Note: the PDK is modified. The flow below ran on ASAP7 with modified .lib files, in which the cells' delays, pin capacitances and power were randomly rescaled. The results are therefore not those of the original ASAP7. The other PDK files (.lef, .gds, wire RC) are unchanged.

--- src/rtl/multiwave_pkg.sv ---
// Wave-select codes and pipeline latency helper for the multi-wave oscillator.
// Build option: SINE_INTERP_EN (interpolated sine, one extra pipeline stage).
package multiwave_pkg;

    typedef logic [3:0] wave_sel_t;

    localparam wave_sel_t WAVE_SINE  = 4'd0;
    localparam wave_sel_t WAVE_PULSE = 4'd1;
    localparam wave_sel_t WAVE_SAW   = 4'd2;
    localparam wave_sel_t WAVE_TRI   = 4'd3;

    function automatic int unsigned osc_latency();
`ifdef SINE_INTERP_EN
        return 32'd4;
`else
        return 32'd3;
`endif
    endfunction

endpackage

--- src/rtl/multiwave_osc_core_if.sv ---
// Phase-in / sample-out bundle between a voice phase accumulator and the oscillator core.
interface multiwave_osc_core_if #(
    parameter int unsigned PHASE_W  = 10,
    parameter int unsigned SAMPLE_W = 16
);
    import multiwave_pkg::*;

    logic                       phase_valid;
    logic [PHASE_W-1:0]         phase;
    wave_sel_t                  wave_select;
    logic [PHASE_W-1:0]         pulse_width;
    logic                       sample_valid;
    logic signed [SAMPLE_W-1:0] sample;

    modport master (
        output phase_valid, phase, wave_select, pulse_width,
        input  sample_valid, sample
    );

    modport slave (
        input  phase_valid, phase, wave_select, pulse_width,
        output sample_valid, sample
    );

endinterface

--- src/rtl/multiwave_osc_core_quarter_sine_rom.sv ---
// Quarter-wave sine table, half-step centred so mirroring/negation stay exact; 1-cycle registered read.
// Build option: SINE_INTERP_EN adds a second read port for interpolation.
module quarter_sine_rom #(
    parameter int unsigned LUT_ADDR_W = 8,
    parameter int unsigned SAMPLE_W   = 16
) (
    input  logic                  clk,
    input  logic [LUT_ADDR_W-1:0] addr_a_i,
`ifdef SINE_INTERP_EN
    input  logic [LUT_ADDR_W-1:0] addr_b_i,
    output logic [SAMPLE_W-1:0]   data_b_o,
`endif
    output logic [SAMPLE_W-1:0]   data_a_o
);
    localparam int unsigned DEPTH = 2 ** LUT_ADDR_W;
    localparam real         PI    = 3.14159265358979323846;

    function automatic logic [SAMPLE_W-1:0] rom_entry(int k);
        real max_v;
        real ang;
        max_v = (2.0 ** (SAMPLE_W - 1)) - 1.0;
        ang   = PI / 2.0 * (real'(k) + 0.5) / real'(DEPTH);
        return SAMPLE_W'($rtoi(max_v * $sin(ang) + 0.5));
    endfunction

    logic [SAMPLE_W-1:0] rom_tbl [DEPTH];

    for (genvar k = 0; k < DEPTH; k++) begin : g_tbl
        assign rom_tbl[k] = rom_entry(k);
    end

    always_ff @(posedge clk) begin
        data_a_o <= rom_tbl[addr_a_i];
    end

`ifdef SINE_INTERP_EN
    always_ff @(posedge clk) begin
        data_b_o <= rom_tbl[addr_b_i];
    end
`endif

endmodule

--- src/rtl/multiwave_osc_core.sv ---
// Phase-to-sample oscillator: sine/pulse/saw/triangle with wave/duty changes deferred to phase wrap.
// Build option: SINE_INTERP_EN (interpolated sine, latency 4 instead of 3).
module multiwave_osc_core
    import multiwave_pkg::*;
#(
    parameter int unsigned PHASE_W    = 10,
    parameter int unsigned SAMPLE_W   = 16,
    parameter int unsigned LUT_ADDR_W = 8
) (
    input  logic                clk,
    input  logic                reset,
    multiwave_osc_core_if.slave osc_if
);
    localparam int unsigned QUART_W = PHASE_W - 2;
    localparam int unsigned FRAC_W  = QUART_W - LUT_ADDR_W;
    localparam int unsigned EXT_W   = PHASE_W + SAMPLE_W;
    localparam logic signed [SAMPLE_W-1:0] MAX_S    = {1'b0, {(SAMPLE_W-1){1'b1}}};
    localparam logic signed [SAMPLE_W-1:0] NEG_MAX  = -MAX_S;
    localparam logic signed [SAMPLE_W-1:0] MIN_S    = {1'b1, {(SAMPLE_W-1){1'b0}}};

    // Stage 1: input capture and wrap-deferred commit of select/duty
    logic                 s1_valid_q;
    logic [PHASE_W-1:0]   s1_phase_q;
    logic                 have_prev_q;
    wave_sel_t            active_sel_q, active_sel_d;
    logic [PHASE_W-1:0]   active_pw_q, active_pw_d;
    logic                 commit_c;

    always_comb begin
        commit_c     = osc_if.phase_valid && (!have_prev_q || (osc_if.phase < s1_phase_q));
        active_sel_d = commit_c ? osc_if.wave_select : active_sel_q;
        active_pw_d  = commit_c ? osc_if.pulse_width : active_pw_q;
    end

    always_ff @(posedge clk) begin
        if (reset) begin
            s1_valid_q   <= 1'b0;
            s1_phase_q   <= '0;
            have_prev_q  <= 1'b0;
            active_sel_q <= WAVE_SINE;
            active_pw_q  <= '0;
        end else begin
            s1_valid_q   <= osc_if.phase_valid;
            active_sel_q <= active_sel_d;
            active_pw_q  <= active_pw_d;
            if (osc_if.phase_valid) begin
                s1_phase_q  <= osc_if.phase;
                have_prev_q <= 1'b1;
            end
        end
    end

    // Stage 2: ROM address, raw pulse/saw/triangle
    logic [QUART_W-1:0]         quart_c;
    logic [LUT_ADDR_W-1:0]      addr_c;
    logic [EXT_W-1:0]           saw_ext_c, tri_ext_c;
    logic [PHASE_W-2:0]         tri_t_c;
    logic signed [SAMPLE_W-1:0] pulse_c, saw_c, tri_raw_c, tri_c;

    always_comb begin
        quart_c = s1_phase_q[PHASE_W-3:0];
        if (s1_phase_q[PHASE_W-2]) begin
            quart_c = ~quart_c;
        end
        addr_c    = LUT_ADDR_W'(quart_c >> FRAC_W);
        pulse_c   = (s1_phase_q < active_pw_q) ? MAX_S : NEG_MAX;
        saw_ext_c = {s1_phase_q, SAMPLE_W'(0)};
        saw_c     = SAMPLE_W'(saw_ext_c >> PHASE_W) ^ MIN_S;
        tri_t_c   = s1_phase_q[PHASE_W-1] ? ~s1_phase_q[PHASE_W-2:0] : s1_phase_q[PHASE_W-2:0];
        tri_ext_c = {tri_t_c, 1'b0, SAMPLE_W'(0)};
        tri_raw_c = SAMPLE_W'(tri_ext_c >> PHASE_W) ^ MIN_S;
        tri_c     = (tri_raw_c == MIN_S) ? NEG_MAX : tri_raw_c;
    end

    logic                       s2_valid_q, s2_neg_q;
    wave_sel_t                  s2_sel_q;
    logic signed [SAMPLE_W-1:0] s2_pulse_q, s2_saw_q, s2_tri_q;
    logic [SAMPLE_W-1:0]        rom_a;

    always_ff @(posedge clk) begin
        if (reset) begin
            s2_valid_q <= 1'b0;
            s2_neg_q   <= 1'b0;
            s2_sel_q   <= WAVE_SINE;
            s2_pulse_q <= '0;
            s2_saw_q   <= '0;
            s2_tri_q   <= '0;
        end else begin
            s2_valid_q <= s1_valid_q;
            s2_neg_q   <= s1_phase_q[PHASE_W-1];
            s2_sel_q   <= active_sel_q;
            s2_pulse_q <= pulse_c;
            s2_saw_q   <= saw_c;
            s2_tri_q   <= tri_c;
        end
    end

    logic                       mux_valid, mux_neg;
    wave_sel_t                  mux_sel;
    logic signed [SAMPLE_W-1:0] mux_pulse, mux_saw, mux_tri, mux_sine;

`ifdef SINE_INTERP_EN
    localparam int unsigned FRAC_W1 = (FRAC_W == 0) ? 1 : FRAC_W;
    localparam int unsigned PROD_W  = SAMPLE_W + FRAC_W1;

    logic [LUT_ADDR_W-1:0] addr_b_c;
    logic [FRAC_W1-1:0]    s2_frac_q;
    logic [SAMPLE_W-1:0]   rom_b, diff_c, interp_c;
    logic [PROD_W-1:0]     prod_c;

    // Second tap saturates at the quarter boundary so the mirror stays exact
    assign addr_b_c = (addr_c == '1) ? addr_c : addr_c + LUT_ADDR_W'(1);

    quarter_sine_rom #(.LUT_ADDR_W(LUT_ADDR_W), .SAMPLE_W(SAMPLE_W)) u_rom (
        .clk      (clk),
        .addr_a_i (addr_c),
        .addr_b_i (addr_b_c),
        .data_b_o (rom_b),
        .data_a_o (rom_a)
    );

    always_comb begin
        diff_c   = rom_b - rom_a;
        prod_c   = PROD_W'(diff_c) * PROD_W'(s2_frac_q);
        interp_c = rom_a + SAMPLE_W'(prod_c >> FRAC_W);
    end

    logic                       s3_valid_q, s3_neg_q;
    wave_sel_t                  s3_sel_q;
    logic signed [SAMPLE_W-1:0] s3_pulse_q, s3_saw_q, s3_tri_q, s3_sine_q;

    always_ff @(posedge clk) begin
        if (reset) begin
            s2_frac_q  <= '0;
            s3_valid_q <= 1'b0;
            s3_neg_q   <= 1'b0;
            s3_sel_q   <= WAVE_SINE;
            s3_pulse_q <= '0;
            s3_saw_q   <= '0;
            s3_tri_q   <= '0;
            s3_sine_q  <= '0;
        end else begin
            s2_frac_q  <= (FRAC_W == 0) ? '0 : FRAC_W1'(quart_c);
            s3_valid_q <= s2_valid_q;
            s3_neg_q   <= s2_neg_q;
            s3_sel_q   <= s2_sel_q;
            s3_pulse_q <= s2_pulse_q;
            s3_saw_q   <= s2_saw_q;
            s3_tri_q   <= s2_tri_q;
            s3_sine_q  <= signed'(interp_c);
        end
    end

    assign mux_valid = s3_valid_q;
    assign mux_neg   = s3_neg_q;
    assign mux_sel   = s3_sel_q;
    assign mux_pulse = s3_pulse_q;
    assign mux_saw   = s3_saw_q;
    assign mux_tri   = s3_tri_q;
    assign mux_sine  = s3_sine_q;
`else
    quarter_sine_rom #(.LUT_ADDR_W(LUT_ADDR_W), .SAMPLE_W(SAMPLE_W)) u_rom (
        .clk      (clk),
        .addr_a_i (addr_c),
        .data_a_o (rom_a)
    );

    assign mux_valid = s2_valid_q;
    assign mux_neg   = s2_neg_q;
    assign mux_sel   = s2_sel_q;
    assign mux_pulse = s2_pulse_q;
    assign mux_saw   = s2_saw_q;
    assign mux_tri   = s2_tri_q;
    assign mux_sine  = signed'(rom_a);
`endif

    // Output stage: select mux, sine quadrant sign; sample holds across bubbles
    logic signed [SAMPLE_W-1:0] wave_c, sample_d, sample_q;
    logic                       sample_valid_q;

    always_comb begin
        wave_c = mux_pulse;
        case (mux_sel)
            WAVE_SINE: wave_c = mux_neg ? -mux_sine : mux_sine;
            WAVE_SAW:  wave_c = mux_saw;
            WAVE_TRI:  wave_c = mux_tri;
            default:   wave_c = mux_pulse;
        endcase
        sample_d = mux_valid ? wave_c : sample_q;
    end

    always_ff @(posedge clk) begin
        if (reset) begin
            sample_q       <= '0;
            sample_valid_q <= 1'b0;
        end else begin
            sample_q       <= sample_d;
            sample_valid_q <= mux_valid;
        end
    end

    assign osc_if.sample       = sample_q;
    assign osc_if.sample_valid = sample_valid_q;

endmodule
--- src/flat_wrapper.sv ---
// flat-port wrapper written by rule: the top's interface ports become plain ports
module multiwave_osc_core_flat import multiwave_pkg::*;
#(
    parameter int unsigned PHASE_W    = 10,
    parameter int unsigned SAMPLE_W   = 16,
    parameter int unsigned LUT_ADDR_W = 8
)
  (clk, reset, osc_if_phase_valid, osc_if_phase, osc_if_wave_select, osc_if_pulse_width, osc_if_sample_valid, osc_if_sample);
  multiwave_osc_core_if #(.PHASE_W(PHASE_W), .SAMPLE_W(SAMPLE_W)) osc_if_i ();
  input  logic clk;
  input  logic reset;
  input wire logic [$bits(osc_if_i.phase_valid)-1:0] osc_if_phase_valid;
  input wire logic [$bits(osc_if_i.phase)-1:0] osc_if_phase;
  input wire logic [$bits(osc_if_i.wave_select)-1:0] osc_if_wave_select;
  input wire logic [$bits(osc_if_i.pulse_width)-1:0] osc_if_pulse_width;
  output wire logic [$bits(osc_if_i.sample_valid)-1:0] osc_if_sample_valid;
  output wire logic [$bits(osc_if_i.sample)-1:0] osc_if_sample;
  assign osc_if_i.phase_valid = osc_if_phase_valid;
  assign osc_if_i.phase = osc_if_phase;
  assign osc_if_i.wave_select = osc_if_wave_select;
  assign osc_if_i.pulse_width = osc_if_pulse_width;
  assign osc_if_sample_valid = osc_if_i.sample_valid;
  assign osc_if_sample = osc_if_i.sample;
  multiwave_osc_core #(.PHASE_W(PHASE_W), .SAMPLE_W(SAMPLE_W), .LUT_ADDR_W(LUT_ADDR_W)) u_core (.clk(clk), .reset(reset), .osc_if(osc_if_i));
endmodule
--- config.mk ---
export PLATFORM = asap7
export DESIGN_NAME = multiwave_osc_core_flat
export DESIGN_NICKNAME = d
export VERILOG_FILES = /design/src/rtl/multiwave_pkg.sv /design/src/rtl/multiwave_osc_core_if.sv /design/src/rtl/multiwave_osc_core_quarter_sine_rom.sv /design/src/rtl/multiwave_osc_core.sv /design/src/flat_wrapper.sv
export SDC_FILE = /design/constraint.sdc
export NUM_CORES = 1
export LEC_CHECK = 0
export BUFFER_PORTS_ARGS = -buffer_cell BUFx2_ASAP7_75t_R
export CAP_MARGIN = 30
export CORE_ASPECT_RATIO = 0.6
export CORE_UTILIZATION = 55
export CORNER = TC
export DETAILED_ROUTE_END_ITERATION = 10
export HOLD_SLACK_MARGIN = 12.0
export PLACE_DENSITY = 0.74
export RECOVER_POWER = 100
export SLEW_MARGIN = 5
export SYNTH_ARGS = -nofsm -noshare
export SYNTH_HDL_FRONTEND = slang
export SYNTH_SLANG_ARGS = --single-unit
export TC_NLDM_LIB_FILES = /design/modified/asap7sc7p5t_AO_RVT_TT_nldm_211120.lib /design/modified/asap7sc7p5t_INVBUF_RVT_TT_nldm_220122.lib /design/modified/asap7sc7p5t_OA_RVT_TT_nldm_211120.lib /design/modified/asap7sc7p5t_SIMPLE_RVT_TT_nldm_211120.lib /design/modified/asap7sc7p5t_SEQ_RVT_TT_nldm_220123.lib
--- constraint.sdc ---
# times in ps, capacitances in fF
create_clock -name clk -period 700 [get_ports clk]
set_input_delay 140 -clock clk [delete_from_list [all_inputs] [get_ports clk]]
set_output_delay 140 -clock clk [all_outputs]
set_load 2 [all_outputs]
--- asap7_excerpts/config.mk ---
# Excerpt of asap7/config.mk
# The design's config.mk overrides what is set with ?=.
export DONT_USE_CELLS          = *x1p*_ASAP7* *xp*_ASAP7*
export DONT_USE_CELLS          += SDF* ICG*
export IO_PLACER_H             ?= M4
export IO_PLACER_V             ?= M5
export PLACE_DENSITY ?= 0.60
export MIN_ROUTING_LAYER       ?= M2
export MIN_CLK_ROUTING_LAYER   ?= M4
export MAX_ROUTING_LAYER       ?= M7
--- asap7_excerpts/tech.lef ---
# Excerpt of asap7/lef/asap7_tech_1x_201209.lef
LAYER M2
  TYPE ROUTING ;
  DIRECTION HORIZONTAL ;
  WIDTH 0.018 ;
  PITCH 0.045 0.036 ;
END M2
LAYER M3
  TYPE ROUTING ;
  DIRECTION VERTICAL ;
  PITCH 0.036 ;
  WIDTH 0.018 ;
END M3
LAYER M4
  TYPE ROUTING ;
  DIRECTION HORIZONTAL ;
  PITCH 0.048 ;
  WIDTH 0.024 ;
END M4
LAYER M5
  TYPE ROUTING ;
  DIRECTION VERTICAL ;
  PITCH 0.048 ;
  WIDTH 0.024 ;
END M5
LAYER M6
  TYPE ROUTING ;
  DIRECTION HORIZONTAL ;
  PITCH 0.064 ;
  WIDTH 0.032 ;
END M6
LAYER M7
  TYPE ROUTING ;
  DIRECTION VERTICAL ;
  PITCH 0.064 ;
  WIDTH 0.032 ;
  TYPE ROUTING ;
  DIRECTION VERTICAL ;
END M7
# Excerpt of asap7/lef/asap7sc7p5t_28_R_1x_220121a.lef
SITE asap7sc7p5t
  CLASS CORE ;
  SIZE 0.054 BY 0.270 ;
END asap7sc7p5t
--- asap7_excerpts/setRC.tcl ---
# Excerpt of asap7/setRC.tcl
# kohm/um and fF/um, for estimates until the routed wires are extracted.
set_layer_rc -layer M2 -resistance 4.62311E-02 -capacitance 1.84542E-01
set_layer_rc -layer M3 -resistance 3.63251E-02 -capacitance 1.53955E-01
set_layer_rc -layer M4 -resistance 2.03083E-02 -capacitance 1.89434E-01
set_layer_rc -layer M5 -resistance 1.93005E-02 -capacitance 1.71593E-01
set_layer_rc -layer M6 -resistance 1.18619E-02 -capacitance 1.76146E-01
set_layer_rc -layer M7 -resistance 1.25311E-02 -capacitance 1.47030E-01
set_wire_rc -signal -resistance 3.23151E-02 -capacitance 1.73323E-01
set_wire_rc -clock -resistance 5.13971E-02 -capacitance 1.44549E-01
--- asap7_excerpts/modified/cells.lib ---
/* modified .lib (not the original values) */
/* An excerpt, not the whole library; the values are the modified ones that the flow read. Cells:
   for some kinds of gate, the type with the most total area after synthesis of run 1. Some cells of
   the worst setup path after synthesis of run 1 are included. Some of that path's arcs have their
   delay table, with only the index points near the path's slews and loads. Where several tables fit
   an arc's edges, the slowest sets its delay; tables that set no delay on this path are left out.
   Further tables are examples, with their first few index points only. All files have the units and
   conditions of the first. Other cells, attributes and tables are omitted. */
/* /design/modified/asap7sc7p5t_AO_RVT_TT_nldm_211120.lib (modified) */
library (asap7sc7p5t_AO_RVT_TT_nldm_211120) {
  delay_model : table_lookup;
  capacitive_load_unit (1,ff);
  leakage_power_unit : "1pW";
  time_unit : "1ps";
  voltage_unit : "1V";
  input_threshold_pct_fall : 50;
  input_threshold_pct_rise : 50;
  nom_voltage : 0.7;
  output_threshold_pct_fall : 50;
  output_threshold_pct_rise : 50;
  slew_lower_threshold_pct_fall : 10;
  slew_lower_threshold_pct_rise : 10;
  slew_upper_threshold_pct_fall : 90;
  slew_upper_threshold_pct_rise : 90;
  lu_table_template (delay_template_7x7_x1) {
    variable_1 : input_net_transition;
    variable_2 : total_output_net_capacitance;
  }
  power_lut_template (power_template_7x7_x1) {
    variable_1 : input_transition_time;
    variable_2 : total_output_net_capacitance;
  }
  cell (AO21x1_ASAP7_75t_R) {
    area : 0.08748;
    leakage_power () {
      value : 133.466;
    }
    pin (Y) {
      direction : output;
      function : "(A1 * A2) + (B)";
      timing () {
        related_pin : "B";
        timing_sense : positive_unate;
        timing_type : combinational;
        when : "(!A1 * A2)";
        cell_fall (delay_template_7x7_x1) {
          index_1 ("10, 20");
          index_2 ("0.72, 1.44");
          values ( \
            "19.632, 22.3478", \
            "21.9095, 24.6073" \
          );
        }
      }
      internal_power () {
        related_pin : "B";
        when : "(!A1 * !A2)";
        rise_power (power_template_7x7_x1) {
          index_1 ("5, 10");
          index_2 ("0.72, 1.44, 2.88");
          values ( \
            "0.103093, 0.107229, 0.110614", \
            "0.0988502, 0.102752, 0.106262" \
          );
        }
      }
    }
    pin (A1) {
      direction : input;
      capacitance : 0.43926;
      rise_capacitance : 0.43926;
      fall_capacitance : 0.432508;
    }
    pin (A2) {
      direction : input;
      capacitance : 0.450316;
      rise_capacitance : 0.450316;
      fall_capacitance : 0.449992;
    }
    pin (B) {
      direction : input;
      capacitance : 0.450882;
      rise_capacitance : 0.445963;
      fall_capacitance : 0.450882;
    }
  }
}
/* /design/modified/asap7sc7p5t_INVBUF_RVT_TT_nldm_220122.lib (modified) */
library (asap7sc7p5t_INVBUF_RVT_TT_nldm_211120) {
  lu_table_template (delay_template_7x7_x1) {
    variable_1 : input_net_transition;
    variable_2 : total_output_net_capacitance;
  }
  cell (BUFx2_ASAP7_75t_R) {
    area : 0.0729;
    leakage_power () {
      value : 156.89;
    }
    pin (Y) {
      direction : output;
      function : "A";
    }
    pin (A) {
      direction : input;
      capacitance : 0.507565;
      rise_capacitance : 0.507565;
      fall_capacitance : 0.507518;
    }
  }
  cell (BUFx3_ASAP7_75t_R) {
    area : 0.08748;
    pin (Y) {
      direction : output;
      function : "A";
      timing () {
        related_pin : "A";
        timing_sense : positive_unate;
        timing_type : combinational;
        cell_fall (delay_template_7x7_x1) {
          index_1 ("5, 10, 20, 40, 80");
          index_2 ("5.76, 11.52");
          values ( \
            "19.9104, 25.7624", \
            "21.4048, 27.2767", \
            "24.6161, 30.339", \
            "30.2878, 36.1815", \
            "38.1859, 44.2812" \
          );
        }
      }
    }
    pin (A) {
      direction : input;
      capacitance : 0.59811;
      rise_capacitance : 0.59811;
      fall_capacitance : 0.598088;
    }
  }
  cell (INVx1_ASAP7_75t_R) {
    area : 0.04374;
    leakage_power () {
      value : 48.6009;
    }
    pin (Y) {
      direction : output;
      function : "!A";
      timing () {
        related_pin : "A";
        timing_sense : negative_unate;
        timing_type : combinational;
        cell_rise (delay_template_7x7_x1) {
          index_1 ("5, 10");
          index_2 ("0.72, 1.44, 2.88");
          values ( \
            "7.45972, 10.6286, 16.8215", \
            "9.39531, 12.5452, 18.6979" \
          );
        }
      }
    }
    pin (A) {
      direction : input;
      capacitance : 0.43395;
      rise_capacitance : 0.43395;
      fall_capacitance : 0.433753;
    }
  }
}
/* /design/modified/asap7sc7p5t_OA_RVT_TT_nldm_211120.lib (modified) */
library (asap7sc7p5t_OA_RVT_TT_nldm_211120) {
  lu_table_template (delay_template_7x7_x1) {
    variable_1 : input_net_transition;
    variable_2 : total_output_net_capacitance;
  }
  power_lut_template (power_template_7x7_x1) {
    variable_1 : input_transition_time;
    variable_2 : total_output_net_capacitance;
  }
  cell (OA211x2_ASAP7_75t_R) {
    area : 0.11664;
    leakage_power () {
      value : 128.341;
    }
    pin (Y) {
      direction : output;
      function : "(A1 * B * C) + (A2 * B * C)";
      internal_power () {
        related_pin : "C";
        when : "(!A1 * A2 * B)";
        rise_power (power_template_7x7_x1) {
          index_1 ("5, 10");
          index_2 ("1.44, 2.88, 5.76");
          values ( \
            "0.262729, 0.271359, 0.282385", \
            "0.259978, 0.268802, 0.280585" \
          );
        }
      }
    }
    pin (A1) {
      direction : input;
      capacitance : 0.497854;
      rise_capacitance : 0.492785;
      fall_capacitance : 0.497854;
    }
    pin (A2) {
      direction : input;
      capacitance : 0.527246;
      rise_capacitance : 0.526984;
      fall_capacitance : 0.527246;
    }
    pin (B) {
      direction : input;
      capacitance : 0.401688;
      rise_capacitance : 0.401688;
      fall_capacitance : 0.3953;
    }
    pin (C) {
      direction : input;
      capacitance : 0.412543;
      rise_capacitance : 0.412543;
      fall_capacitance : 0.403773;
    }
  }
  cell (OA21x2_ASAP7_75t_R) {
    area : 0.10206;
    pin (Y) {
      direction : output;
      function : "(A1 * B) + (A2 * B)";
      timing () {
        related_pin : "A2";
        timing_sense : positive_unate;
        timing_type : combinational;
        cell_fall (delay_template_7x7_x1) {
          index_1 ("5, 10, 20");
          index_2 ("1.44, 2.88");
          values ( \
            "15.1997, 17.4099", \
            "16.0722, 18.2895", \
            "18.0886, 20.305" \
          );
        }
      }
    }
    pin (A1) {
      direction : input;
      capacitance : 0.565778;
      rise_capacitance : 0.558088;
      fall_capacitance : 0.565778;
    }
    pin (A2) {
      direction : input;
      capacitance : 0.596589;
      rise_capacitance : 0.595602;
      fall_capacitance : 0.596589;
    }
    pin (B) {
      direction : input;
      capacitance : 0.584107;
      rise_capacitance : 0.584107;
      fall_capacitance : 0.576413;
    }
  }
}
/* /design/modified/asap7sc7p5t_SIMPLE_RVT_TT_nldm_211120.lib (modified) */
library (asap7sc7p5t_SIMPLE_RVT_TT_nldm_211120) {
  lu_table_template (delay_template_7x7_x1) {
    variable_1 : input_net_transition;
    variable_2 : total_output_net_capacitance;
  }
  cell (AND2x2_ASAP7_75t_R) {
    area : 0.08748;
    leakage_power () {
      value : 106.348;
    }
    pin (Y) {
      direction : output;
      function : "(A * B)";
      timing () {
        related_pin : "A";
        timing_sense : positive_unate;
        timing_type : combinational;
        cell_fall (delay_template_7x7_x1) {
          index_1 ("5, 10, 20");
          index_2 ("1.44, 2.88, 5.76");
          values ( \
            "16.7932, 19.4241, 23.8912", \
            "18.249, 20.9611, 25.364", \
            "21.3525, 23.9665, 28.3991" \
          );
        }
      }
    }
    pin (A) {
      direction : input;
      capacitance : 0.454326;
      rise_capacitance : 0.454326;
      fall_capacitance : 0.441897;
    }
    pin (B) {
      direction : input;
      capacitance : 0.494743;
      rise_capacitance : 0.494463;
      fall_capacitance : 0.494743;
    }
  }
  cell (MAJx2_ASAP7_75t_R) {
    area : 0.13122;
    leakage_power () {
      value : 171.078;
    }
    pin (Y) {
      direction : output;
      function : "(A * B) + (A * C) + (B * C)";
      timing () {
        related_pin : "C";
        timing_sense : positive_unate;
        timing_type : combinational;
        when : "(!A * B)";
        cell_fall (delay_template_7x7_x1) {
          index_1 ("5, 10");
          index_2 ("1.44, 2.88");
          values ( \
            "30.897, 34.9456", \
            "32.7492, 36.8027" \
          );
        }
      }
    }
    pin (A) {
      direction : input;
      capacitance : 0.501999;
      rise_capacitance : 0.501693;
      fall_capacitance : 0.501999;
    }
    pin (B) {
      direction : input;
      capacitance : 0.947276;
      rise_capacitance : 0.939767;
      fall_capacitance : 0.947276;
    }
    pin (C) {
      direction : input;
      capacitance : 0.805568;
      rise_capacitance : 0.805568;
      fall_capacitance : 0.80487;
    }
  }
  cell (NAND2x1_ASAP7_75t_R) {
    area : 0.08748;
    leakage_power () {
      value : 121.343;
    }
    pin (Y) {
      direction : output;
      function : "(!A) + (!B)";
      timing () {
        related_pin : "B";
        timing_sense : negative_unate;
        timing_type : combinational;
        cell_rise (delay_template_7x7_x1) {
          index_1 ("10, 20");
          index_2 ("0.72, 1.44, 2.88");
          values ( \
            "8.33284, 10.7983, 15.6147", \
            "10.9129, 13.7595, 18.5742" \
          );
        }
      }
    }
    pin (A) {
      direction : input;
      capacitance : 0.950576;
      rise_capacitance : 0.950576;
      fall_capacitance : 0.915812;
    }
    pin (B) {
      direction : input;
      capacitance : 0.950718;
      rise_capacitance : 0.949289;
      fall_capacitance : 0.950718;
    }
  }
  cell (NOR2x1_ASAP7_75t_R) {
    area : 0.08748;
    leakage_power () {
      value : 88.6278;
    }
    pin (Y) {
      direction : output;
      function : "(!A * !B)";
      timing () {
        related_pin : "A";
        timing_sense : negative_unate;
        timing_type : combinational;
        cell_rise (delay_template_7x7_x1) {
          index_1 ("5, 10, 20");
          index_2 ("0.72, 1.44");
          values ( \
            "6.55228, 8.53302", \
            "7.6138, 9.61018", \
            "9.2992, 11.5207" \
          );
        }
      }
    }
    pin (A) {
      direction : input;
      capacitance : 1.02139;
      rise_capacitance : 0.983018;
      fall_capacitance : 1.02139;
    }
    pin (B) {
      direction : input;
      capacitance : 1.03752;
      rise_capacitance : 1.03752;
      fall_capacitance : 1.035;
    }
  }
  cell (OR2x2_ASAP7_75t_R) {
    area : 0.08748;
    pin (Y) {
      direction : output;
      function : "(A) + (B)";
      timing () {
        related_pin : "B";
        timing_sense : positive_unate;
        timing_type : combinational;
        cell_fall (delay_template_7x7_x1) {
          index_1 ("5, 10");
          index_2 ("1.44, 2.88");
          values ( \
            "16.3729, 18.8497", \
            "17.3511, 19.8162" \
          );
        }
      }
    }
    pin (A) {
      direction : input;
      capacitance : 0.450978;
      rise_capacitance : 0.440958;
      fall_capacitance : 0.450978;
    }
    pin (B) {
      direction : input;
      capacitance : 0.46348;
      rise_capacitance : 0.46348;
      fall_capacitance : 0.462408;
    }
  }
  cell (OR3x1_ASAP7_75t_R) {
    area : 0.08748;
    leakage_power () {
      value : 137.313;
    }
    pin (Y) {
      direction : output;
      function : "(A) + (B) + (C)";
    }
    pin (A) {
      direction : input;
      capacitance : 0.526443;
      rise_capacitance : 0.526443;
      fall_capacitance : 0.524577;
    }
    pin (B) {
      direction : input;
      capacitance : 0.492225;
      rise_capacitance : 0.482151;
      fall_capacitance : 0.492225;
    }
    pin (C) {
      direction : input;
      capacitance : 0.49248;
      rise_capacitance : 0.481466;
      fall_capacitance : 0.49248;
    }
  }
  cell (XNOR2x2_ASAP7_75t_R) {
    area : 0.16038;
    leakage_power () {
      value : 272.018;
    }
    pin (Y) {
      direction : output;
      function : "(A * B) + (!A * !B)";
      timing () {
        related_pin : "A";
        timing_sense : positive_unate;
        timing_type : combinational;
        when : "B";
        cell_rise (delay_template_7x7_x1) {
          index_1 ("5, 10");
          index_2 ("1.44, 2.88");
          values ( \
            "17.8753, 20.892", \
            "18.8178, 21.8341" \
          );
        }
      }
    }
    pin (A) {
      direction : input;
      capacitance : 0.933749;
      rise_capacitance : 0.929657;
      fall_capacitance : 0.933749;
    }
    pin (B) {
      direction : input;
      capacitance : 0.902734;
      rise_capacitance : 0.902734;
      fall_capacitance : 0.802339;
    }
  }
}
/* /design/modified/asap7sc7p5t_SEQ_RVT_TT_nldm_220123.lib (modified) */
library (asap7sc7p5t_SEQ_RVT_TT_nldm_220123) {
  lu_table_template (delay_template_7x7) {
    variable_1 : input_net_transition;
    variable_2 : total_output_net_capacitance;
  }
  power_lut_template (passive_power_template_7x1) {
    variable_1 : input_transition_time;
  }
  cell (DFFHQNx1_ASAP7_75t_R) {
    area : 0.2916;
    leakage_power () {
      value : 349.2;
    }
    pin (QN) {
      direction : output;
      function : "IQN";
      timing () {
        related_pin : "CLK";
        timing_sense : non_unate;
        timing_type : rising_edge;
        cell_rise (delay_template_7x7) {
          index_1 ("5, 10");
          index_2 ("0.72, 1.44, 2.88");
          values ( \
            "30.0068, 33.1254, 38.2047", \
            "31.1112, 34.2334, 39.3138" \
          );
        }
      }
    }
    pin (CLK) {
      direction : input;
      capacitance : 0.379789;
      rise_capacitance : 0.379574;
      fall_capacitance : 0.379789;
      internal_power () {
        when : "(!D * !QN)";
        fall_power (passive_power_template_7x1) {
          index_1 ("5, 10, 20");
          values ( \
            "0.470546, 0.467732, 0.462895" \
          );
        }
      }
    }
    pin (D) {
      direction : input;
      capacitance : 0.447058;
      rise_capacitance : 0.447058;
      fall_capacitance : 0.444565;
    }
    ff (IQN,IQNN) {
      clocked_on : "CLK";
      next_state : "!D";
    }
  }
}
The following results are with the modified .lib, not the original.
Word-level counts from Yosys, hierarchy flattened
Memories as Yosys holds them, arrays and structs flattened. A register that Yosys moved wholly into a read port is not among the register bits.
Cells that the tools add are included.
Widths: inputs -> output; s select.
{"block": "word_totals", "output_inout_bits": 17, "in_bits": 27, "regBits": 97, "rom_bits": 4096, "word_cells": 38, "mem_count": 1}
{"memory": "(no name shown)", "words": 256, "width": 16, "rd": 1, "rd_ports_with_merged_regs": 1, "wr": 0, "line_no": "multiwave_osc_core_quarter_sine_rom.sv:33", "source": "data_a_o <= rom_tbl[addr_a_i];"}
{"block": "classes", "magnitude_cmp": 2, "add_sub_neg": 1, "bitwise": 5, "mux": 6, "reduce_logical": 5, "n_eq_ne": 3}
{"operator": "$mux 16", "n": 3}
{"operator": "$pmux 16 s3", "n": 1}
{"operator": "$lt 10x10->1", "n": 2}
{"operator": "$neg 16->16", "n": 1}
{"operator": "$eq 9x9->1 const B", "n": 1}
{"operator": "$mux 9", "n": 1}
{"operator": "$not 8->9", "n": 1}
{"operator": "$not 9->9", "n": 1}
{"operator": "$eq 4x2->1 const B", "n": 2}
{"operator": "$mux 8", "n": 1}
{"operator": "$not 8->8", "n": 1}
{"operator": "$logic_not 4->1", "n": 1}
{"operator": "$not 1->1", "n": 2}
{"operator": "$reduce_or 2->1", "n": 1}
{"operator": "$logic_and 1x1->1", "n": 1}
{"operator": "$logic_not 1->1", "n": 1}
{"operator": "$logic_or 1x1->1", "n": 1}

Longest topological paths before layout
Gate-level depths: netlist of run 1.
{"block": "depth", "ltp_word": 5, "mapped_depth": 12, "mapped_depth_nobuf": 7}

Cells and area by module
Synthesis of run 1 repeated with hierarchy kept, for this count alone.
{"block": "unflattened", "hier_cells": 1156, "area_unflattened_um2": 133.903}
{"mod": "quarter_sine_rom", "area_each_um2": 78.105, "cells_each": 748, "instances": 1}
{"mod": "multiwave_osc_core", "area_each_um2": 55.798, "cells_each": 408, "instances": 1}

Least setup slack after synthesis of run 1
OpenSTA, ideal clock, no wires.
{"block": "synth_path", "path_kind": "in2reg", "startpoint": "input osc_if_phase[8]", "endpoint": "register u_core.active_pw_q[7]", "setup_time_ps": 8.8, "t_arrival_ps": 306.9, "path_stages": 9, "n_path_buf": 2, "path_slack_ps": 384.3, "required_time_ps": 691.2, "path_cell_list": "AND2x2 > MAJx2 > AO21x1 > OR2x2 > OA21x2 > BUFx3 > BUFx3 > NAND2x1 > OA211x2"}
{"block": "synth_between", "elab_chain_len": 3}
{"item": "from (decl)", "line_no": "flat_wrapper.sv:13", "source": "input wire logic [$bits(osc_if_i.phase)-1:0] osc_if_phase;"}
{"item": "$lt 10x10->1", "line_no": "multiwave_osc_core.sv:30", "source": "commit_c = osc_if.phase_valid && (!have_prev_q || (osc_if.phase < s1_phase_q));"}
{"item": "$logic_or 1x1->1", "line_no": "multiwave_osc_core.sv:30"}
{"item": "$logic_and 1x1->1", "line_no": "multiwave_osc_core.sv:30"}
{"item": "to (signal assigned)", "line_no": "multiwave_osc_core.sv:45", "source": "active_pw_q <= active_pw_d;"}
{"item": "to (decl)", "line_no": "multiwave_osc_core.sv:26", "source": "logic [PHASE_W-1:0] active_pw_q, active_pw_d;"}
Every way passes these cells.
A chain may end at the register's enable or synchronous reset.

Final worst setup path of run 1
{"block": "layout_path", "startpoint": "register u_core.s1_phase_q[8]", "endpoint": "register u_core.u_rom.data_a_o[11]"}
{"block": "layout_between", "elab_chain_len": 2}
{"item": "from (decl)", "line_no": "multiwave_osc_core.sv:23", "source": "logic [PHASE_W-1:0] s1_phase_q;"}
{"item": "from (signal assigned)", "line_no": "multiwave_osc_core.sv:47", "source": "s1_phase_q <= osc_if.phase;"}
{"item": "$mux 8", "line_no": "multiwave_osc_core.sv:62", "source": "if (s1_phase_q[PHASE_W-2]) begin"}
{"item": "$not 8->9 (implied by the code)", "line_no": "multiwave_osc_core_quarter_sine_rom.sv:33"}
{"item": "to (decl)", "line_no": "multiwave_osc_core_quarter_sine_rom.sv:13", "source": "output logic [SAMPLE_W-1:0] data_a_o"}
Every way passes these cells.

Cells and area after synthesis of run 1, for the excerpt's cell types
{"lib_cell": "DFFHQNx1", "n": 87, "area_um2": 25.369}
{"lib_cell": "AO21x1", "n": 164, "area_um2": 14.347}
{"lib_cell": "OA211x2", "n": 101, "area_um2": 11.781}
{"lib_cell": "NAND2x1", "n": 106, "area_um2": 9.273}
{"lib_cell": "BUFx2", "n": 123, "area_um2": 8.967}
{"lib_cell": "OA21x2", "n": 81, "area_um2": 8.267}
{"lib_cell": "AND2x2", "n": 83, "area_um2": 7.261}
{"lib_cell": "XNOR2x2", "n": 33, "area_um2": 5.293}
{"lib_cell": "NOR2x1", "n": 57, "area_um2": 4.986}
{"lib_cell": "OR3x1", "n": 56, "area_um2": 4.899}
{"lib_cell": "BUFx3", "n": 31, "area_um2": 2.712}
{"lib_cell": "OR2x2", "n": 23, "area_um2": 2.012}
{"lib_cell": "INVx1", "n": 43, "area_um2": 1.881}
{"lib_cell": "MAJx2", "n": 10, "area_um2": 1.312}
{"lib_cell": "types not in the excerpt (35)", "n": 418, "area_um2": 54.923}
{"lib_cell": "total", "n": 1416, "area_um2": 163.281}

Slew, load and delay along the worst setup path after synthesis of run 1
OpenSTA, ideal clock, no wires.
{"block": "synth_path_start", "path_kind": "in2reg", "port_arrival_ps": 140.0}
{"lib_cell": "AND2x2", "arc": "A to Y", "edges": "fall to fall", "input_transition_ps": 0.0, "fanout": 1, "output_load_fF": 0.80, "cell_delay_ps": 14.2}
{"lib_cell": "MAJx2", "arc": "C to Y", "edges": "fall to fall", "input_transition_ps": 6.7, "fanout": 1, "output_load_fF": 0.45, "cell_delay_ps": 28.7}
{"lib_cell": "AO21x1", "arc": "B to Y", "edges": "fall to fall", "input_transition_ps": 10.2, "fanout": 1, "output_load_fF": 0.46, "cell_delay_ps": 18.7}
{"lib_cell": "OR2x2", "arc": "B to Y", "edges": "fall to fall", "input_transition_ps": 7.3, "fanout": 1, "output_load_fF": 0.60, "cell_delay_ps": 15.4}
{"lib_cell": "OA21x2", "arc": "A2 to Y", "edges": "fall to fall", "input_transition_ps": 6.0, "fanout": 1, "output_load_fF": 0.60, "cell_delay_ps": 14.1}
{"lib_cell": "BUFx3", "arc": "A to Y", "edges": "fall to fall", "input_transition_ps": 5.5, "fanout": 10, "output_load_fF": 8.99, "cell_delay_ps": 23.3}
{"lib_cell": "BUFx3", "arc": "A to Y", "edges": "fall to fall", "input_transition_ps": 21.5, "fanout": 10, "output_load_fF": 7.49, "cell_delay_ps": 26.8}
{"lib_cell": "NAND2x1", "arc": "B to Y", "edges": "fall to rise", "input_transition_ps": 18.8, "fanout": 1, "output_load_fF": 0.40, "cell_delay_ps": 9.4}
{"lib_cell": "OA211x2", "arc": "B to Y", "edges": "rise to rise", "input_transition_ps": 10.9, "fanout": 1, "output_load_fF": 0.45, "cell_delay_ps": 16.3}
{"block": "synth_path_end", "t_arrival_ps": 306.9, "required_time_ps": 691.2, "path_slack_ps": 384.3}

The following results are with the modified .lib, not the original.
==> impl_metrics.env, run 1 <==
export IMPL_outcome="finished, violations left"
export IMPL_violations="capacitance limit, slew limit"
export IMPL_seq_area_um2=25.4
export IMPL_cts_buffer_depth=2
export IMPL_grt_util_m2_pct=38.6
export IMPL_hold_buffers=0
export IMPL_max_vdd_ir_drop_v=0.00174
export IMPL_synthTopCellsByArea="DFFHQNx1 (16%), AO21x1 (8.8%), OA211x2 (7.2%), NAND2x1 (5.7%), BUFx2 (5.5%)"
export IMPL_hpwlAfterDp_mm=3.50
export IMPL_pin_count=44
export IMPL_synth_seq_area_share_pct=15.5
export IMPL_final_period_utilization_pct=77.9
export IMPL_start_util_pct=55.6
export IMPL_cp_required_ps=743
export IMPL_worstPathArrival_ps=588
export IMPL_layout_common_cells="AO21x1 (164), NAND2x1 (107), OA211x2 (101)"
export IMPL_multi_input_area_um2=121
export IMPL_die_h_um=15.3
export IMPL_ys_types=49
export IMPL_grt_util_m3_pct=27.0
export IMPL_finalInstanceArea_um2=160
export IMPL_gp_congestion=0.718
export IMPL_tns_ps=0
export IMPL_globalRouteOverflowTotal=0
export IMPL_cts_root_buf="BUFx8"
export IMPL_drv_slew=65
export IMPL_cts_repair_resized=0
export IMPL_die_w_um=24.2
export IMPL_path_max_fanout=47
export IMPL_mostFrequentLayoutCell="AO21x1"
export IMPL_setup_worst_path_start="u_core.s1_phase_q[8]"
export IMPL_tritoncts="built"
export IMPL_critPathCaptureType="flop"
export IMPL_fmax_mhz=1830
export IMPL_yosys_register_bits=87
export IMPL_wire_per_inst_um=3.62
export IMPL_finalCriticalPeriod_ps=545
export IMPL_cts_clk_slew_worst_paths_ps=17
export IMPL_via_count=15300
export IMPL_maxCapViolations=1
export IMPL_grt_util_m4_pct=11.9
export IMPL_area_growth_pct=-2.17
export IMPL_drc=0
export IMPL_pre_cts_ws_ps=279
export IMPL_vias_per_cell=10.8
export IMPL_postRouteAntennaNets=0
export IMPL_ys_warn_count=1
export IMPL_insertion_delay_ps=53
export IMPL_synth_area_um2=163
export IMPL_drt_total_wl_mm=5.12
export IMPL_grt_pass1_vias=12400
export IMPL_rows=49
export IMPL_cellPowerDensity_nw_per_um2=4640
export IMPL_min_from="u_core.active_sel_q[3]"
export IMPL_grt_pass1_wl_mm=7.41
export IMPL_drtIter0Drc=738
export IMPL_diodes=0
export IMPL_start_kind="flop"
export IMPL_top_usage_layer="M2"
export IMPL_cts_buffers=9
export IMPL_drive_above_1_share_pct=35.8
export IMPL_worstMarginPinSlew_ps=496
export IMPL_postCtsSetupRepairBufs=0
export IMPL_power_w=0.000742
export IMPL_final_nets=1338
export IMPL_synth_async_reset_ratio_pct=0
export IMPL_fillCellCount=1493
export IMPL_rsz0062_at_grt="no"
export IMPL_first_pass_iters=5
export IMPL_relSlewSlack_pct=-54.9
export IMPL_setup_violations=0
export IMPL_synth_area_leader_cell="DFFHQNx1"
export IMPL_criticalPathCategory="reg2reg"
export IMPL_grt_usage_pct=16.2
export IMPL_hold_violations=0
export IMPL_synthFlopType="DFFHQNx1"
export IMPL_htreeDepth=3
export IMPL_setup_ws_ps=155
export IMPL_core_area_um2=294
export IMPL_avgSynthCellArea_um2=0.115
export IMPL_fp_dieArea_um2=372
export IMPL_power_leakage_nw=138
export IMPL_synth_cells=1416
export IMPL_hold_class="reg2reg"
export IMPL_skew_ps=5.44
export IMPL_dpl_instance_area_um2=156
export IMPL_synth_top_area_share_pct=15.5
export IMPL_port_buffers=43
export IMPL_numClockSinks=87
export IMPL_grt_max_degree=75
export IMPL_rr_startpoint="u_core.s1_phase_q[8]"
export IMPL_syn_num_nets=1443
[routing by layer]
metal / share of wire, % / wire (um)
M7: 0 / 0
M6: 0.31 / 16
M5: 2.2 / 112
M4: 27 / 1390
M3: 41 / 2080
M2: 30 / 1520
[state kept, by name, summed over array words and instances (netlist names)]
| register | count |
|---|---|
| u_core.osc_if.sample | 16 |
| u_core.mux_valid | 1 |
| u_core.mux_pulse | 3 |
| u_core.s1_valid_q | 1 |
| u_core.u_rom.data_a_o | 15 |
| u_core.mux_neg | 1 |
| u_core.mux_tri | 10 |
| u_core.have_prev_q | 1 |
| u_core.active_sel_q | 4 |
| u_core.mux_saw | 10 |
| u_core.mux_sel | 4 |
| u_core.s1_phase_q | 10 |
| u_core.active_pw_q | 10 |
| u_core.osc_if.sample_valid | 1 |
[kinds of logic (layout without fill, tap and decap cells)]
group	count (synthesis)	count (layout)	synth area share, %
AOI/OAI and AO/OA	624	624	44.6
xor gates and xnor gates	56	56	5.55
adders and majority gates	10	10	0.804
buffers and inverters	218	118	10.1
DFF	87	87	15.5
and+or+nand+nor	421	421	23.4
[power by group]
group	leakage [nW]	switching (W)	internal, W
Combinational	103	0.000199	0.000226
Sequential	30.2	0.0000259	0.000143
Clock	4.40	0.0000576	0.0000895
[critical path, cell delays in order (launching register included)]
cell	delay (ps)
DFFHQNx1	139
XOR2x1	117
BUFx2	75
NAND2x1	57
OR2x2	34
AND3x1	30
AO21x1	18
OA211x2	16
OA22x2	14
[cell type report]
type | count | area share (%)
timing repair buffer | 55 | 2.56
inverter | 47 | 1.34
clock inverter | 6 | 1.12
sequential | 87 | 15.9
multi-input combinational | 1111 | 76.0
clock buffer | 10 | 1.26
tap | 98 | 1.79
[final timing paths]
path / endpoint / slack, ps / cells past startpoint
setup / recovery: u_core.u_rom.data_a_o[11] / 155 / 8
hold / removal: u_core.mux_sel[3] / 31 / 1
setup reg to reg: u_core.u_rom.data_a_o[11] / 155 / 8
hold reg to reg: u_core.mux_sel[3] / 31 / 1
[metrics by stage]
stage | std cells | util, % | hold slack (ps)
after detailed placement | 1398 | 53.2 | 31.3
after floorplan | 1416 | - | 27.6
after global routing | 1414 | 54.4 | 32.6
after CTS | 1414 | 54.5 | 30.8
after global placement | 1398 | 53.2 | 31.3
final | 1414 | 54.4 | 31.2
[synth_stat cells (all sizes together) (28+ instances only)]
| cell type | instances |
|---|---|
| AND2 | 85 |
| OR3 | 56 |
| BUF | 171 |
| NOR2 | 57 |
| INV | 47 |
| XNOR2 | 37 |
| AO32 | 50 |
| NAND2 | 109 |
| AND3 | 42 |
| OA21 | 81 |
| OA211 | 101 |
| DFFHQN | 87 |
| AO22 | 28 |
| OAI21 | 45 |
| AO221 | 59 |
| AO21 | 164 |
Power figures use the tool's default switching activity.
==> inputs of run 2 (changes only) <==
Settings changed: PLACE_DENSITY 0.74 to 0.77.
Clock period 700 ps to 490 ps, I/O delays scaled along.
The following results are with the modified .lib, not the original.
==> run 2 against run 1 <==
  * The run now ends clean
  * Cell count increased by 0.85%
  * Register-to-register slack got worse by 70 ps
  * Sequential share of layout area fell by 0.16 points
  * Fmax up 35%
  * Clock-buffer cell count is the same
  * Setup slack got worse by 70 ps
  * Sequential cell count stayed put
  * Combinational power rose by 45%
  * Clock skew fell by 1.1 ps
  * Critical endpoint is now u_core.u_rom.data_a_o[3]
  * Highest routed layer unchanged
==> impl_metrics.env, run 2 (synthesis gave the netlist of run 1 again) <==
export IMPL_outcome="finished, final reports clean"
export IMPL_cellPowerDensity_nw_per_um2=6620
export IMPL_rows=49
export IMPL_insertion_delay_ps=53
export IMPL_cp_cell_sequence="BUFx6f -> NOR2x1 -> AO32x1 -> AO21x1 -> AO222x2 -> AO221x1 -> AO21x1 -> AO32x1"
export IMPL_first_pass_iters=5
export IMPL_rsz0062_at_grt="no"
export IMPL_cts_clk_slew_worst_paths_ps=16
export IMPL_start_kind="flop"
export IMPL_postCtsSetupRepairBufs=0
export IMPL_path_max_fanout=56
export IMPL_setup_ws_ps=85.1
export IMPL_dr_wl_m3_mm=2.12
export IMPL_start_util_pct=55.6
export IMPL_layout_common_cells="AO21x1 (164), NAND2x1 (107), OA211x2 (101)"
export IMPL_wl_m2_mm=1.51
export IMPL_max_vdd_ir_drop_v=0.00238
export IMPL_vias_per_cell=10.9
export IMPL_diodes=0
export IMPL_hpwlAfterDp_mm=3.61
export IMPL_area_growth_pct=-1.39
export IMPL_fp_dieArea_um2=372
export IMPL_via_count=15500
export IMPL_final_period_utilization_pct=82.6
export IMPL_pin_count=44
export IMPL_crit_path_top_delay_cell="DFFHQNx1"
export IMPL_fmax_mhz=2470
export IMPL_numClockSinks=87
export IMPL_die_w_um=24.2
export IMPL_rr_startpoint="u_core.s1_phase_q[3]"
export IMPL_drc=0
export IMPL_criticalPathCategory="reg2reg"
export IMPL_cts_buffers=9
export IMPL_cts_root_buf="BUFx8"
export IMPL_globalRouteOverflowTotal=0
export IMPL_mostFrequentLayoutCell="AO21x1"
export IMPL_setup_violations=0
export IMPL_hold_buffers=0
export IMPL_critPathCaptureType="flop"
export IMPL_gp_congestion=0.711
export IMPL_min_from="u_core.s1_valid_q"
export IMPL_setup_worst_path_start="u_core.s1_phase_q[3]"
export IMPL_skew_ps=4.35
export IMPL_pre_cts_ws_ps=144
export IMPL_drt_total_wl_mm=5.25
export IMPL_drv_slew=0
export IMPL_relSlewSlack_pct=40.4
export IMPL_drive_above_1_share_pct=36.1
export IMPL_cp_required_ps=538
export IMPL_grt_usage_pct=16.6
export IMPL_drtIter0Drc=808
export IMPL_hold_violations=0
export IMPL_cts_buffer_depth=2
export IMPL_port_buffers=43
export IMPL_htreeDepth=3
export IMPL_worstMarginPinSlew_ps=191
export IMPL_core_area_um2=294
export IMPL_tns_ps=0
export IMPL_grt_pass1_vias=12500
export IMPL_postRouteAntennaNets=0
export IMPL_wl_m4_mm=1.43
export IMPL_cp_slowest_stage_delay_ps=97
export IMPL_finalCriticalPeriod_ps=405
export IMPL_power_leakage_nw=141
export IMPL_grt_max_degree=75
export IMPL_wire_per_inst_um=3.68
export IMPL_worstPathArrival_ps=453
export IMPL_cts_repair_resized=0
export IMPL_tritoncts="built"
export IMPL_grt_pass1_wl_mm=7.55
export IMPL_hold_class="reg2reg"
export IMPL_maxCapViolations=0
export IMPL_final_nets=1350
export IMPL_die_h_um=15.3
export IMPL_largest_reg_flops=16
## run 2: report_power, final
group          internal (W)  leakage, nW  switching [W]
logic              0.000324          106       0.000291
registers          0.000204         29.9      0.0000349
clock network      0.000127         4.39      0.0000838
## run 2: area by class of cell
type | count | area, um^2
clock buffer | 10 | 2.01
clock inverter | 6 | 1.60
fill | 1493 | 133
inverter | 47 | 2.14
multi-input combinational | 1111 | 121
sequential | 87 | 25.4
tap | 98 | 2.86
timing repair buffer | 67 | 5.67
## run 2: routing by layer
metal	GRT usage (%)	share of wire, %	vias up
M2	38.7	29	7725
M6	0	1.1	0
M1	-	-	5126
M5	2.33	2.5	63
M3	27.7	40	2308
M7	0	0	-
M4	13.0	27	314
## run 2: critical path, delay by kind of cell, from the launching register on
kind | cells | cell delay (ps)
and+or+nand+nor | 1 | 50
AOI/OAI and AO/OA | 6 | 171
buffers and inverters | 1 | 50
DFF | 1 | 97
## run 2: worst paths after layout
path	endpoint	slack (ps)	cells past startpoint
worst max-delay path	u_core.u_rom.data_a_o[3]	85	8
worst max register to register	u_core.u_rom.data_a_o[3]	85	8
worst min-delay path	u_core.mux_valid	30	1
worst min register to register	u_core.mux_valid	30	1
## run 2: metrics by stage
stage / hold WS (ps) / util, % / cells / power [W] / instance area (um^2)
floorplan: 27.6 / - / 1416 / 0.000795 / 163
global placement: 31.3 / 53.7 / 1410 / 0.000837 / 158
detailed placement: 31.2 / 53.7 / 1410 / 0.000840 / 158
CTS: 29.6 / 54.9 / 1426 / 0.00105 / 161
global route: 30.2 / 54.8 / 1426 / 0.00108 / 161
finish: 30.2 / 54.8 / 1426 / 0.00107 / 161
